[src/rtl/operand_forward_stage.sv]
// R->C operand register with forward muxing and stall-safe hold of forwarded compute results.
// Optional statistics counters are built only when FORWARD_STATS_EN is defined.
`ifndef WORD_SIZE
`define WORD_SIZE 32
`endif

package HighLevelControl;
   typedef enum logic [1:0] {
      NO_FORWARD       = 2'd0,
      COMPUTE_RESULT   = 2'd1,
      TRUNCATED_RESULT = 2'd2
   } fwd_src_e;
   typedef fwd_src_e rs1ForwardSrc;
   typedef fwd_src_e rs2ForwardSrc;
endpackage

module operand_forward_stage #(
   parameter int unsigned WIDTH = `WORD_SIZE
) (
   input  logic                          clk,
   input  logic                          reset,
   input  logic [WIDTH-1:0]              rs1Data_R,
   input  logic [WIDTH-1:0]              rs2Data_R,
   input  logic                          Valid_R,
   input  HighLevelControl::rs1ForwardSrc Rs1ForwardSrc,
   input  HighLevelControl::rs2ForwardSrc Rs2ForwardSrc,
   input  logic [WIDTH-1:0]              ComputeResult_M,
   input  logic [WIDTH-1:0]              TruncatedResult_W,
   input  logic                          StallRC,
   input  logic                          FlushCM,
   output logic [WIDTH-1:0]              Rs1Op_C,
   output logic [WIDTH-1:0]              Rs2Op_C,
   output logic                          Valid_C,
   output logic                          Valid_M,
   output logic [31:0]                   StallCycles,
   output logic [31:0]                   ForwardCount
);
   import HighLevelControl::*;

   localparam int unsigned STAT_W = 32;

   typedef enum logic {LIVE = 1'b0, HELD = 1'b1} op_state_e;

   op_state_e        r_rs1_state, r_rs2_state;
   op_state_e        w_rs1_state_nxt, w_rs2_state_nxt;
   logic [WIDTH-1:0] r_rs1_val, r_rs2_val;
   logic [WIDTH-1:0] r_rs1_hold, r_rs2_hold;
   logic [WIDTH-1:0] w_rs1_hold_nxt, w_rs2_hold_nxt;
   logic             r_valid_c, r_valid_m;

   // Pipeline registers, operand FSM state and hold registers
   always_ff @(posedge clk) begin
      if (!reset) begin
         r_rs1_val   <= '0;
         r_rs2_val   <= '0;
         r_valid_c   <= 1'b0;
         r_valid_m   <= 1'b0;
         r_rs1_state <= LIVE;
         r_rs2_state <= LIVE;
         r_rs1_hold  <= '0;
         r_rs2_hold  <= '0;
      end else begin
         if (!StallRC) begin
            r_rs1_val <= rs1Data_R;
            r_rs2_val <= rs2Data_R;
            r_valid_c <= Valid_R;
         end
         r_valid_m   <= FlushCM ? 1'b0 : r_valid_c;
         r_rs1_state <= w_rs1_state_nxt;
         r_rs2_state <= w_rs2_state_nxt;
         r_rs1_hold  <= w_rs1_hold_nxt;
         r_rs2_hold  <= w_rs2_hold_nxt;
      end
   end

   // Only a valid instruction stalled on a compute forward captures; truncated results are never held
   always_comb begin
      w_rs1_state_nxt = r_rs1_state;
      w_rs2_state_nxt = r_rs2_state;
      w_rs1_hold_nxt  = r_rs1_hold;
      w_rs2_hold_nxt  = r_rs2_hold;
      case (r_rs1_state)
         LIVE: if (StallRC && r_valid_c && (Rs1ForwardSrc == COMPUTE_RESULT)) begin
            w_rs1_state_nxt = HELD;
            w_rs1_hold_nxt  = ComputeResult_M;
         end
         HELD: if (!StallRC) w_rs1_state_nxt = LIVE;
      endcase
      case (r_rs2_state)
         LIVE: if (StallRC && r_valid_c && (Rs2ForwardSrc == COMPUTE_RESULT)) begin
            w_rs2_state_nxt = HELD;
            w_rs2_hold_nxt  = ComputeResult_M;
         end
         HELD: if (!StallRC) w_rs2_state_nxt = LIVE;
      endcase
   end

   function automatic logic [WIDTH-1:0] f_op_sel(
      input op_state_e        st,
      input fwd_src_e         src,
      input logic [WIDTH-1:0] hold,
      input logic [WIDTH-1:0] val,
      input logic [WIDTH-1:0] cres,
      input logic [WIDTH-1:0] tres
   );
      logic [WIDTH-1:0] res;
      res = val;
      if (st == HELD) begin
         res = hold;
      end else begin
         case (src)
            COMPUTE_RESULT:   res = cres;
            TRUNCATED_RESULT: res = tres;
            default:          res = val;
         endcase
      end
      return res;
   endfunction

   assign Rs1Op_C = f_op_sel(r_rs1_state, Rs1ForwardSrc, r_rs1_hold, r_rs1_val,
                             ComputeResult_M, TruncatedResult_W);
   assign Rs2Op_C = f_op_sel(r_rs2_state, Rs2ForwardSrc, r_rs2_hold, r_rs2_val,
                             ComputeResult_M, TruncatedResult_W);
   assign Valid_C = r_valid_c;
   assign Valid_M = r_valid_m;

`ifdef FORWARD_STATS_EN
   logic [STAT_W-1:0] r_stall_cycles, r_fwd_count;

   // Free-running statistics, wrap naturally at 2^32
   always_ff @(posedge clk) begin
      if (!reset) begin
         r_stall_cycles <= '0;
         r_fwd_count    <= '0;
      end else begin
         if (StallRC)
            r_stall_cycles <= r_stall_cycles + STAT_W'(1);
         if (r_valid_c && !StallRC &&
             ((Rs1ForwardSrc != NO_FORWARD) || (Rs2ForwardSrc != NO_FORWARD)))
            r_fwd_count <= r_fwd_count + STAT_W'(1);
      end
   end

   assign StallCycles  = r_stall_cycles;
   assign ForwardCount = r_fwd_count;
`else
   assign StallCycles  = STAT_W'(0);
   assign ForwardCount = STAT_W'(0);
`endif

endmodule

[config.mk]
export PLATFORM = ihp-sg13g2
export DESIGN_NAME = operand_forward_stage
export DESIGN_NICKNAME = d
export VERILOG_FILES = /design/src/rtl/operand_forward_stage.sv
export SDC_FILE = /design/constraint.sdc
export NUM_CORES = 1
export LEC_CHECK = 0
export ABC_AREA = 1
export BUFFER_PORTS_ARGS = -buffer_cell sg13g2_buf_1
export CAP_MARGIN = 10
export CORE_MARGIN = 20
export CORE_UTILIZATION = 40
export CTS_CLUSTER_SIZE = 7
export DETAILED_ROUTE_END_ITERATION = 10
export PLACE_DENSITY = 0.63
export SYNTH_ARGS = -nofsm -noshare
export SYNTH_HDL_FRONTEND = slang
export SYNTH_SLANG_ARGS = --single-unit
[constraint.sdc]
create_clock -name clk -period 2.8 [get_ports clk]
set_input_delay 0.84 -clock clk [delete_from_list [all_inputs] [get_ports clk]]
set_output_delay 0.84 -clock clk [all_outputs]
set_load 0.05 [all_outputs]
==> results of run 1 <==
-- cells in the mapped netlist, drive strengths merged --
cell	instances	area (um^2)
dfrbpq	132	6467
nor2b	47	426.4
nand2	297	2366
nor2	177	1292
a22oi	18	195.3
buf	152	1473
tiehi	1	7.258
o21ai	64	580.6
a21oi	113	1025
nand3	110	997.9
inv	106	595.1
nand2b	1	9.072
nor3	3	41.73
tielo	1	7.258
xnor2	2	29.03
-- worst max-delay path: stages --
cell and delay, ns:
sg13g2_buf_1 0.18, sg13g2_buf_1 0.19, sg13g2_buf_1 0.22, sg13g2_nand3_1 0.12
sg13g2_nand2_1 0.05, sg13g2_nor2b_1 0.04, sg13g2_a21oi_1 0.13, sg13g2_buf_8 0.13
-- layer usage --
| metal | track usage [%] | up-vias | part of all wire, % |
|---|---|---|---|
| Metal1 | - | 4579 | - |
| Metal2 | 25.74 | 3618 | 57 |
| Metal3 | 14.50 | 180 | 40 |
| Metal4 | 0.02348 | 7 | 2.3 |
| Metal5 | 0 | - | 0.18 |
-- state kept, by name (all words and copies together), names as in the netlist --
name and cells:
Valid_C 1, Valid_M 1, r_rs1_hold 32, r_rs1_state 1
r_rs1_val 32, r_rs2_hold 32, r_rs2_state 1, r_rs2_val 32
-- cells by family after synthesis --
group | share of synthesized area (%)
flip-flops | 41.69
AND/OR/NAND/NOR | 33.09
buffers and inverters | 13.33
XOR/XNOR | 0.1871
other | 0.09357
AO/OA/AOI/OAI | 11.61
-- power breakdown --
group | switching [mW] | internal [mW]
logic | 0.590 | 0.339
registers | 0.0288 | 2.64
clock network | 0.727 | 1.70
-- stage by stage --
| stage | instance area [um^2] | total power [mW] | setup WS [ns] | cells |
|---|---|---|---|---|
| floorplan | 16920 | 3.245 | 0.2697 | 1418 |
| global placement | 19070 | 3.608 | 0.1125 | 1608 |
| detailed placement | 19070 | 3.614 | 0.09978 | 1608 |
| CTS | 20600 | 6.040 | 0.09003 | 1661 |
| global route | 20600 | 6.212 | 0.0007232 | 1661 |
| finish | 20600 | 6.023 | 0.06789 | 1661 |
-- final timing paths --
| path | startpoint | endpoint | slack, ns | cells after the start |
|---|---|---|---|---|
| worst max-delay path | Rs2ForwardSrc[1] | Rs2Op_C[13] | 0.07 | 8 |
| worst min-delay path | r_rs2_val[31]$_SDFFE_PN0N_ | r_rs2_val[31]$_SDFFE_PN0N_ | 0.29 | 2 |
| worst max register to register | r_rs1_state$_SDFF_PN0_ | r_rs1_hold[5]$_SDFFE_PN0P_ | 1.18 | 10 |
| worst min register to register | r_rs2_val[31]$_SDFFE_PN0N_ | r_rs2_val[31]$_SDFFE_PN0N_ | 0.29 | 2 |
-- cells in the final DEF, fill, tap and decap left out, types with 58 or more instances in the layout --
| cell | instances |
|---|---|
| sg13g2_buf_1 | 266 |
| sg13g2_nand2_1 | 239 |
| sg13g2_nor2_1 | 175 |
| sg13g2_dfrbpq_1 | 132 |
| sg13g2_tiehi | 132 |
| sg13g2_a21oi_1 | 113 |
| sg13g2_nand3_1 | 110 |
| sg13g2_inv_1 | 104 |
| sg13g2_buf_8 | 102 |
| sg13g2_o21ai_1 | 64 |
| sg13g2_tielo | 64 |
| sg13g2_nand2_2 | 58 |
-- area by class of cell --
class / instances / area [um^2]
clock buffer: 49 / 1504
clock inverter: 4 / 21.77
fill: 2264 / 17250
inverter: 106 / 595.1
multi-input combinational: 832 / 6964
sequential: 132 / 6467
tie: 196 / 1422
timing repair buffer: 342 / 3622
==> impl_metrics.prom, run 1 <==
# TYPE chip_impl_metric gauge
chip_impl_metric{name="clock_transition_at_the_registers_of_the_reported_paths",unit="ns"} 0.02
chip_impl_metric{name="max_slew.worst_pin.slew",unit="ns"} 0.2507
chip_impl_metric{name="fp-row-count",unit=""} 51
chip_impl_info{name="clock-root-buffer",value="sg13g2_buf_8"} 1
chip_impl_metric{name="ctsLongestPathBuffers",unit=""} 3
chip_impl_metric{name="grt_max_degree",unit=""} 17
chip_impl_metric{name="critical_path_peak_fanout",unit=""} 8
chip_impl_metric{name="drt-pass1-iter-count",unit=""} 4
chip_impl_metric{name="route.layer.metal2.wl",unit="mm"} 23.92
chip_impl_metric{name="tap-cell-count",unit=""} 0
chip_impl_metric{name="max-cap-violations",unit=""} 0
chip_impl_metric{name="pins_over_their_fanout_limit",unit=""} 1
chip_impl_metric{name="finClkSkew",unit="ns"} 0.007991
chip_impl_metric{name="die-width",unit="um"} 236.9
chip_impl_info{name="critical_path_launch_point_type",value="input pin"} 1
chip_impl_metric{name="antenna_found_initial",unit=""} 0
chip_impl_metric{name="setup_total_negative_slack",unit="ns"} 0
chip_impl_metric{name="fp.coreArea",unit="um^2"} 37850
chip_impl_metric{name="vdd.ir_drop.worst",unit="uV"} 24130
chip_impl_metric{name="initial_utilization",unit="%"} 40.99
chip_impl_metric{name="final_core_utilization",unit="%"} 54.42
chip_impl_metric{name="h_tree_level_count",unit=""} 5
chip_impl_info{name="result_of_the_run",value="finished with violations"} 1
chip_impl_metric{name="cts_hold_repair.buffers",unit=""} 0
chip_impl_metric{name="finalHoldViolations",unit=""} 0
chip_impl_metric{name="worst_case_hold_slack",unit="ns"} 0.2899
chip_impl_metric{name="timing.max_slew.rel_slack",unit="%"} 90.00
chip_impl_metric{name="insertedDiodeCount",unit=""} 0
chip_impl_metric{name="cts_post_setup_buffers_inserted",unit=""} 0
chip_impl_metric{name="ys_warn_count",unit=""} 1
chip_impl_metric{name="grt_pass1_wl",unit="mm"} 61.08
chip_impl_metric{name="metal4_length",unit="um"} 977
chip_impl_metric{name="fin_nets",unit=""} 1796
chip_impl_info{name="cp-end-kind",value="primary output"} 1
chip_impl_metric{name="grt_usage",unit="%"} 9.768
chip_impl_metric{name="worst_ep_required_time",unit="ns"} 1.96
chip_impl_metric{name="viasPerCell",unit=""} 5.048
chip_impl_metric{name="flow.area_growth_from_synthesis",unit="%"} 32.76
chip_impl_metric{name="max_freq",unit="GHz"} 0.3660
chip_impl_metric{name="postSynthAreaPerCell",unit="um^2"} 12.67
chip_impl_metric{name="wirelength",unit="mm"} 41.97
chip_impl_info{name="grt_setup_unrepaired",value="false"} 1
chip_impl_metric{name="numCtsBuffers",unit=""} 49
chip_impl_metric{name="die_area",unit="um^2"} 56140
chip_impl_metric{name="synthesis.instances",unit=""} 1224
chip_impl_metric{name="grt-ovfl-total",unit=""} 0
chip_impl_metric{name="io_buffer_count",unit=""} 202
chip_impl_metric{name="synth_seq_cells",unit=""} 132
chip_impl_metric{name="final_antenna_net_count",unit=""} 0
chip_impl_metric{name="final.period_utilization",unit="%"} 97.58
chip_impl_metric{name="leak_pwr",unit="nW"} 1192
chip_impl_metric{name="summed_instance_area_of_the_synthesized_netlist",unit="um^2"} 15510
chip_impl_metric{name="clkLatencyLatePin",unit="ns"} 0.37
chip_impl_metric{name="clkSinkCount",unit=""} 132
chip_impl_info{name="failed_checks",value="fanout limit"} 1
chip_impl_metric{name="die_span_in_y",unit="um"} 236.9
chip_impl_metric{name="dp.final_hpwl",unit="mm"} 35.41
chip_impl_info{name="min-delay-path-class",value="flip-flop to flip-flop"} 1
chip_impl_metric{name="drtIter0Drc",unit=""} 480
chip_impl_metric{name="place.gp.congestion",unit=""} 0.5445
chip_impl_metric{name="vias",unit=""} 8384
chip_impl_metric{name="timing.final.max_slew_violations",unit=""} 0
chip_impl_metric{name="pwr_density_cell",unit="nW/um^2"} 292.5
chip_impl_metric{name="route.metal3.wl",unit="mm"} 16.99
chip_impl_metric{name="drc",unit=""} 0
chip_impl_metric{name="ioPinCount",unit=""} 267
chip_impl_metric{name="final_period_minus_worst_setup_slack",unit="ns"} 2.732
chip_impl_metric{name="first_global_vias",unit=""} 8504
chip_impl_metric{name="wl_per_cell",unit="um"} 25.27
chip_impl_metric{name="post_cts_resize_count",unit=""} 0
chip_impl_metric{name="cp_data_arrival_time",unit="ns"} 1.89
chip_impl_metric{name="fraction_of_the_yosys_area_taken_by_sequential_cells",unit="%"} 41.69
chip_impl_metric{name="final-setup-viol-count",unit=""} 0
chip_impl_metric{name="post_route_cells_drive_above_1_share",unit="%"} 11.62
chip_impl_metric{name="ys_types",unit=""} 23
chip_impl_info{name="critical_path_class",value="input pin to primary output"} 1
chip_impl_info{name="cts_tree",value="built"} 1
Note: power is estimated with default switching activity, not from simulation.
==> run 2, diff against run 1 <==
Settings changed: ABC_AREA 1 to default, CAP_MARGIN 10 to 5, CORE_ASPECT_RATIO from default to 0.7.
==> impl_metrics.prom, run 2 <==
# TYPE chip_impl_metric gauge
chip_impl_info{name="result_of_the_run",value="finished with violations"} 1
chip_impl_info{name="failed_checks",value="fanout limit"} 1
chip_impl_metric{name="timing.final.max_slew_violations",unit=""} 0
chip_impl_info{name="clock-root-buffer",value="sg13g2_buf_8"} 1
chip_impl_metric{name="die_span_in_y",unit="um"} 199.4
chip_impl_metric{name="ioPinCount",unit=""} 267
chip_impl_metric{name="ys_warn_count",unit=""} 1
chip_impl_metric{name="final_period_minus_worst_setup_slack",unit="ns"} 2.721
chip_impl_metric{name="synthesis.instances",unit=""} 972
chip_impl_metric{name="viasPerCell",unit=""} 5.519
chip_impl_info{name="cts_tree",value="built"} 1
chip_impl_metric{name="internal-power",unit="mW"} 4.685
chip_impl_metric{name="finalHoldViolations",unit=""} 0
chip_impl_metric{name="p_sw_share",unit="%"} 22.10
chip_impl_info{name="dr.max_layer_used",value="Metal5"} 1
chip_impl_metric{name="leak_pwr",unit="nW"} 1078
chip_impl_info{name="final_cell_mix",value="sg13g2_buf_1, sg13g2_dfrbpq_1, sg13g2_tiehi, sg13g2_nor3_1, sg13g2_buf_8"} 1
chip_impl_metric{name="grt_pass1_wl",unit="mm"} 61.10
chip_impl_info{name="final_common_cell",value="sg13g2_buf_1"} 1
chip_impl_metric{name="max-cap-violations",unit=""} 0
chip_impl_info{name="synth_comb_area_leader",value="simple AND/OR/NAND/NOR gates"} 1
chip_impl_metric{name="post_route_cells_drive_above_1_share",unit="%"} 12.12
chip_impl_info{name="postSynth.topFlopCell",value="sg13g2_dfrbpq_1"} 1
chip_impl_metric{name="io_buffer_count",unit=""} 202
chip_impl_metric{name="ys_types",unit=""} 26
chip_impl_metric{name="preCtsSetupSlack",unit="ns"} 0.06251
chip_impl_metric{name="worst_ep_required_time",unit="ns"} 1.96
chip_impl_metric{name="grt-ovfl-total",unit=""} 0
chip_impl_metric{name="antenna_found_initial",unit=""} 0
chip_impl_metric{name="cts_hold_repair.buffers",unit=""} 0
chip_impl_metric{name="layout_setup_ws",unit="ns"} 0.07945
chip_impl_metric{name="final_antenna_net_count",unit=""} 0
chip_impl_metric{name="yosys.area_share.simple",unit="%"} 30.97
chip_impl_metric{name="flow.area_growth_from_synthesis",unit="%"} 38.65
chip_impl_metric{name="vias",unit=""} 7743
chip_impl_info{name="yosysTopAreaCell",value="sg13g2_dfrbpq_1"} 1
chip_impl_metric{name="finish.instance_area",unit="um^2"} 20140
chip_impl_metric{name="wl_per_cell",unit="um"} 29.85
chip_impl_metric{name="final.period_utilization",unit="%"} 97.16
chip_impl_metric{name="dpl_cell_area",unit="um^2"} 18580
chip_impl_metric{name="cp_data_arrival_time",unit="ns"} 1.88
chip_impl_metric{name="clkLatencyLatePin",unit="ns"} 0.37
chip_impl_metric{name="finClkSkew",unit="ns"} 0.007021
chip_impl_metric{name="fp-row-count",unit=""} 41
chip_impl_metric{name="tap-cell-count",unit=""} 0
chip_impl_metric{name="ctsLongestPathBuffers",unit=""} 3
chip_impl_metric{name="synth_compound_area_share",unit="%"} 7.108
chip_impl_metric{name="fraction_of_the_yosys_area_taken_by_sequential_cells",unit="%"} 44.52
chip_impl_metric{name="route.layer.metal2.wl",unit="mm"} 21.73
chip_impl_metric{name="synth_seq_cells",unit=""} 132
chip_impl_metric{name="dp.final_hpwl",unit="mm"} 34.43
chip_impl_metric{name="drc",unit=""} 0
chip_impl_metric{name="vdd.ir_drop.worst",unit="uV"} 3492
chip_impl_metric{name="die-width",unit="um"} 267.8
chip_impl_metric{name="drt-pass1-iter-count",unit=""} 5
chip_impl_metric{name="initial_utilization",unit="%"} 41.19
chip_impl_metric{name="synth.top_cell.area_share",unit="%"} 44.52
chip_impl_metric{name="h_tree_level_count",unit=""} 5
chip_impl_metric{name="timing.max_slew.rel_slack",unit="%"} 81.61
chip_impl_metric{name="grt_usage",unit="%"} 10.14
chip_impl_metric{name="pins_over_their_fanout_limit",unit=""} 1
chip_impl_info{name="commonest_cells_in_the_synthesized_netlist",value="sg13g2_buf_1, sg13g2_dfrbpq_1, sg13g2_nor3_1"} 1
chip_impl_metric{name="final-setup-viol-count",unit=""} 0
chip_impl_metric{name="postSynthAreaPerCell",unit="um^2"} 14.94
chip_impl_metric{name="die_area",unit="um^2"} 53400
chip_impl_info{name="min-delay-path-class",value="flip-flop to flip-flop"} 1
chip_impl_metric{name="route.metal3.wl",unit="mm"} 19.17
chip_impl_metric{name="proportion_of_synthesized_area_in_mux_cells",unit="%"} 7.995
chip_impl_metric{name="metal4_length",unit="um"} 979
chip_impl_metric{name="grt_max_degree",unit=""} 17
chip_impl_info{name="critical_path_launch_point_type",value="input pin"} 1
chip_impl_info{name="grt_setup_unrepaired",value="false"} 1
chip_impl_metric{name="first_global_vias",unit=""} 8236
chip_impl_metric{name="numCtsBuffers",unit=""} 49
chip_impl_metric{name="critical_path_peak_fanout",unit=""} 8
chip_impl_metric{name="clkSinkCount",unit=""} 132
chip_impl_metric{name="share_of_power_burned_in_the_clock_network",unit="%"} 40.2
chip_impl_metric{name="pwr_density_cell",unit="nW/um^2"} 298.7
chip_impl_metric{name="pwr-share-comb",unit="%"} 15.8
chip_impl_metric{name="setup_total_negative_slack",unit="ns"} 0
chip_impl_metric{name="report.power.total",unit="mW"} 6.015
chip_impl_metric{name="fp.coreArea",unit="um^2"} 35260
chip_impl_metric{name="power.share.sequential",unit="%"} 44.0
chip_impl_metric{name="drtIter0Drc",unit=""} 373
chip_impl_metric{name="fin_nets",unit=""} 1538
chip_impl_metric{name="max_freq",unit="GHz"} 0.3676
chip_impl_metric{name="clock_transition_at_the_registers_of_the_reported_paths",unit="ns"} 0.03
chip_impl_metric{name="max_slew.worst_pin.slew",unit="ns"} 0.4611
chip_impl_metric{name="summed_instance_area_of_the_synthesized_netlist",unit="um^2"} 14520
chip_impl_metric{name="power.switching",unit="mW"} 1.329
chip_impl_info{name="critical_path_class",value="input pin to primary output"} 1
chip_impl_metric{name="insertedDiodeCount",unit=""} 0
chip_impl_info{name="cp_cell_sequence",value="buf_1 > xor2_1 > buf_8 > buf_1 > nor3_1 > nor4_2 > buf_8"} 1
chip_impl_metric{name="place.gp.congestion",unit=""} 0.5664
chip_impl_info{name="cp-end-kind",value="primary output"} 1
chip_impl_metric{name="wirelength",unit="mm"} 41.89
chip_impl_metric{name="synth_xor_xnor_area_share",unit="%"} 0.3998
chip_impl_metric{name="worst_path_largest_cell_delay",unit="ns"} 0.31
chip_impl_info{name="synth.area.top_cells",value="sg13g2_dfrbpq_1, sg13g2_mux2_1, sg13g2_nor3_1, sg13g2_buf_1, sg13g2_and2_1"} 1
chip_impl_info{name="crit_slowest_cell",value="sg13g2_xor2_1"} 1
[run 2: path summary, 6_finish.rpt]
| path | from | end | slack [ns] | depth (start not counted) |
|---|---|---|---|---|
| worst min-delay path | r_rs2_val[16]$_SDFFE_PN0N_ | r_rs2_val[16]$_SDFFE_PN0N_ | 0.30 | 2 |
| worst min register to register | r_rs2_val[16]$_SDFFE_PN0N_ | r_rs2_val[16]$_SDFFE_PN0N_ | 0.30 | 2 |
| worst max-delay path | Rs2ForwardSrc[1] | Rs2Op_C[21] | 0.08 | 7 |
| worst max register to register | r_rs2_state$_SDFF_PN0_ | r_rs2_hold[24]$_SDFFE_PN0P_ | 1.19 | 7 |
[run 2: worst max-delay path, delay by kind of cell]
kind,cells,cell delay (ns)
xor gates and xnor gates,1,0.31
buffers and inverters,4,0.52
and+or+nand+nor,2,0.20
[run 2: kinds of logic after synthesis]
family | count (synthesis)
buf+inv | 160
xor+xnor | 4
mux | 64
other cells | 2
compound gates | 103
simple gates | 507
flops | 132
[run 2: power by group through the flow]
stage / clock [mW] / combinational, mW / sequential [mW]
2_1_floorplan: 0 / 0.543 / 2.66
3_3_place_gp: 0 / 0.934 / 2.66
3_5_place_dp: 0 / 0.940 / 2.66
4_1_cts: 2.43 / 0.944 / 2.65
5_1_grt: 2.53 / 1.01 / 2.65
6_report: 2.42 / 0.952 / 2.65
[run 2: final cells by class]
cell class                      instances  area [um^2]
Clock buffer                           49         1504
Tie cell                              196         1422
Inverter                                5        27.22
Clock inverter                          4        21.77
Fill cell                            1966        15120
Multi-Input combinational cell        678         7109
Timing Repair Buffer                  339         3587
Sequential cell                       132         6467
[run 2: repair_timing]
action	CTS	global route
endpoints found under the setup margin	0	4
setup buffers	0	0
resized for setup	0	4
[run 2: metrics by stage]
stage	std cells	hold slack, ns	utilization [%]
2_1_floorplan	1166	0.2738	-
3_3_place_gp	1350	0.2897	52.69
3_5_place_dp	1350	0.2951	52.69
4_1_cts	1403	0.3029	57.01
5_1_grt	1403	0.3119	57.11
6_report	1403	0.3012	57.11
[run 2: routing by layer]
layer,vias up,global-route usage (%)
Metal3,168,17.16
Metal5,-,0
Metal4,4,0.1236
Metal2,3510,24.06
Metal1,4061,-
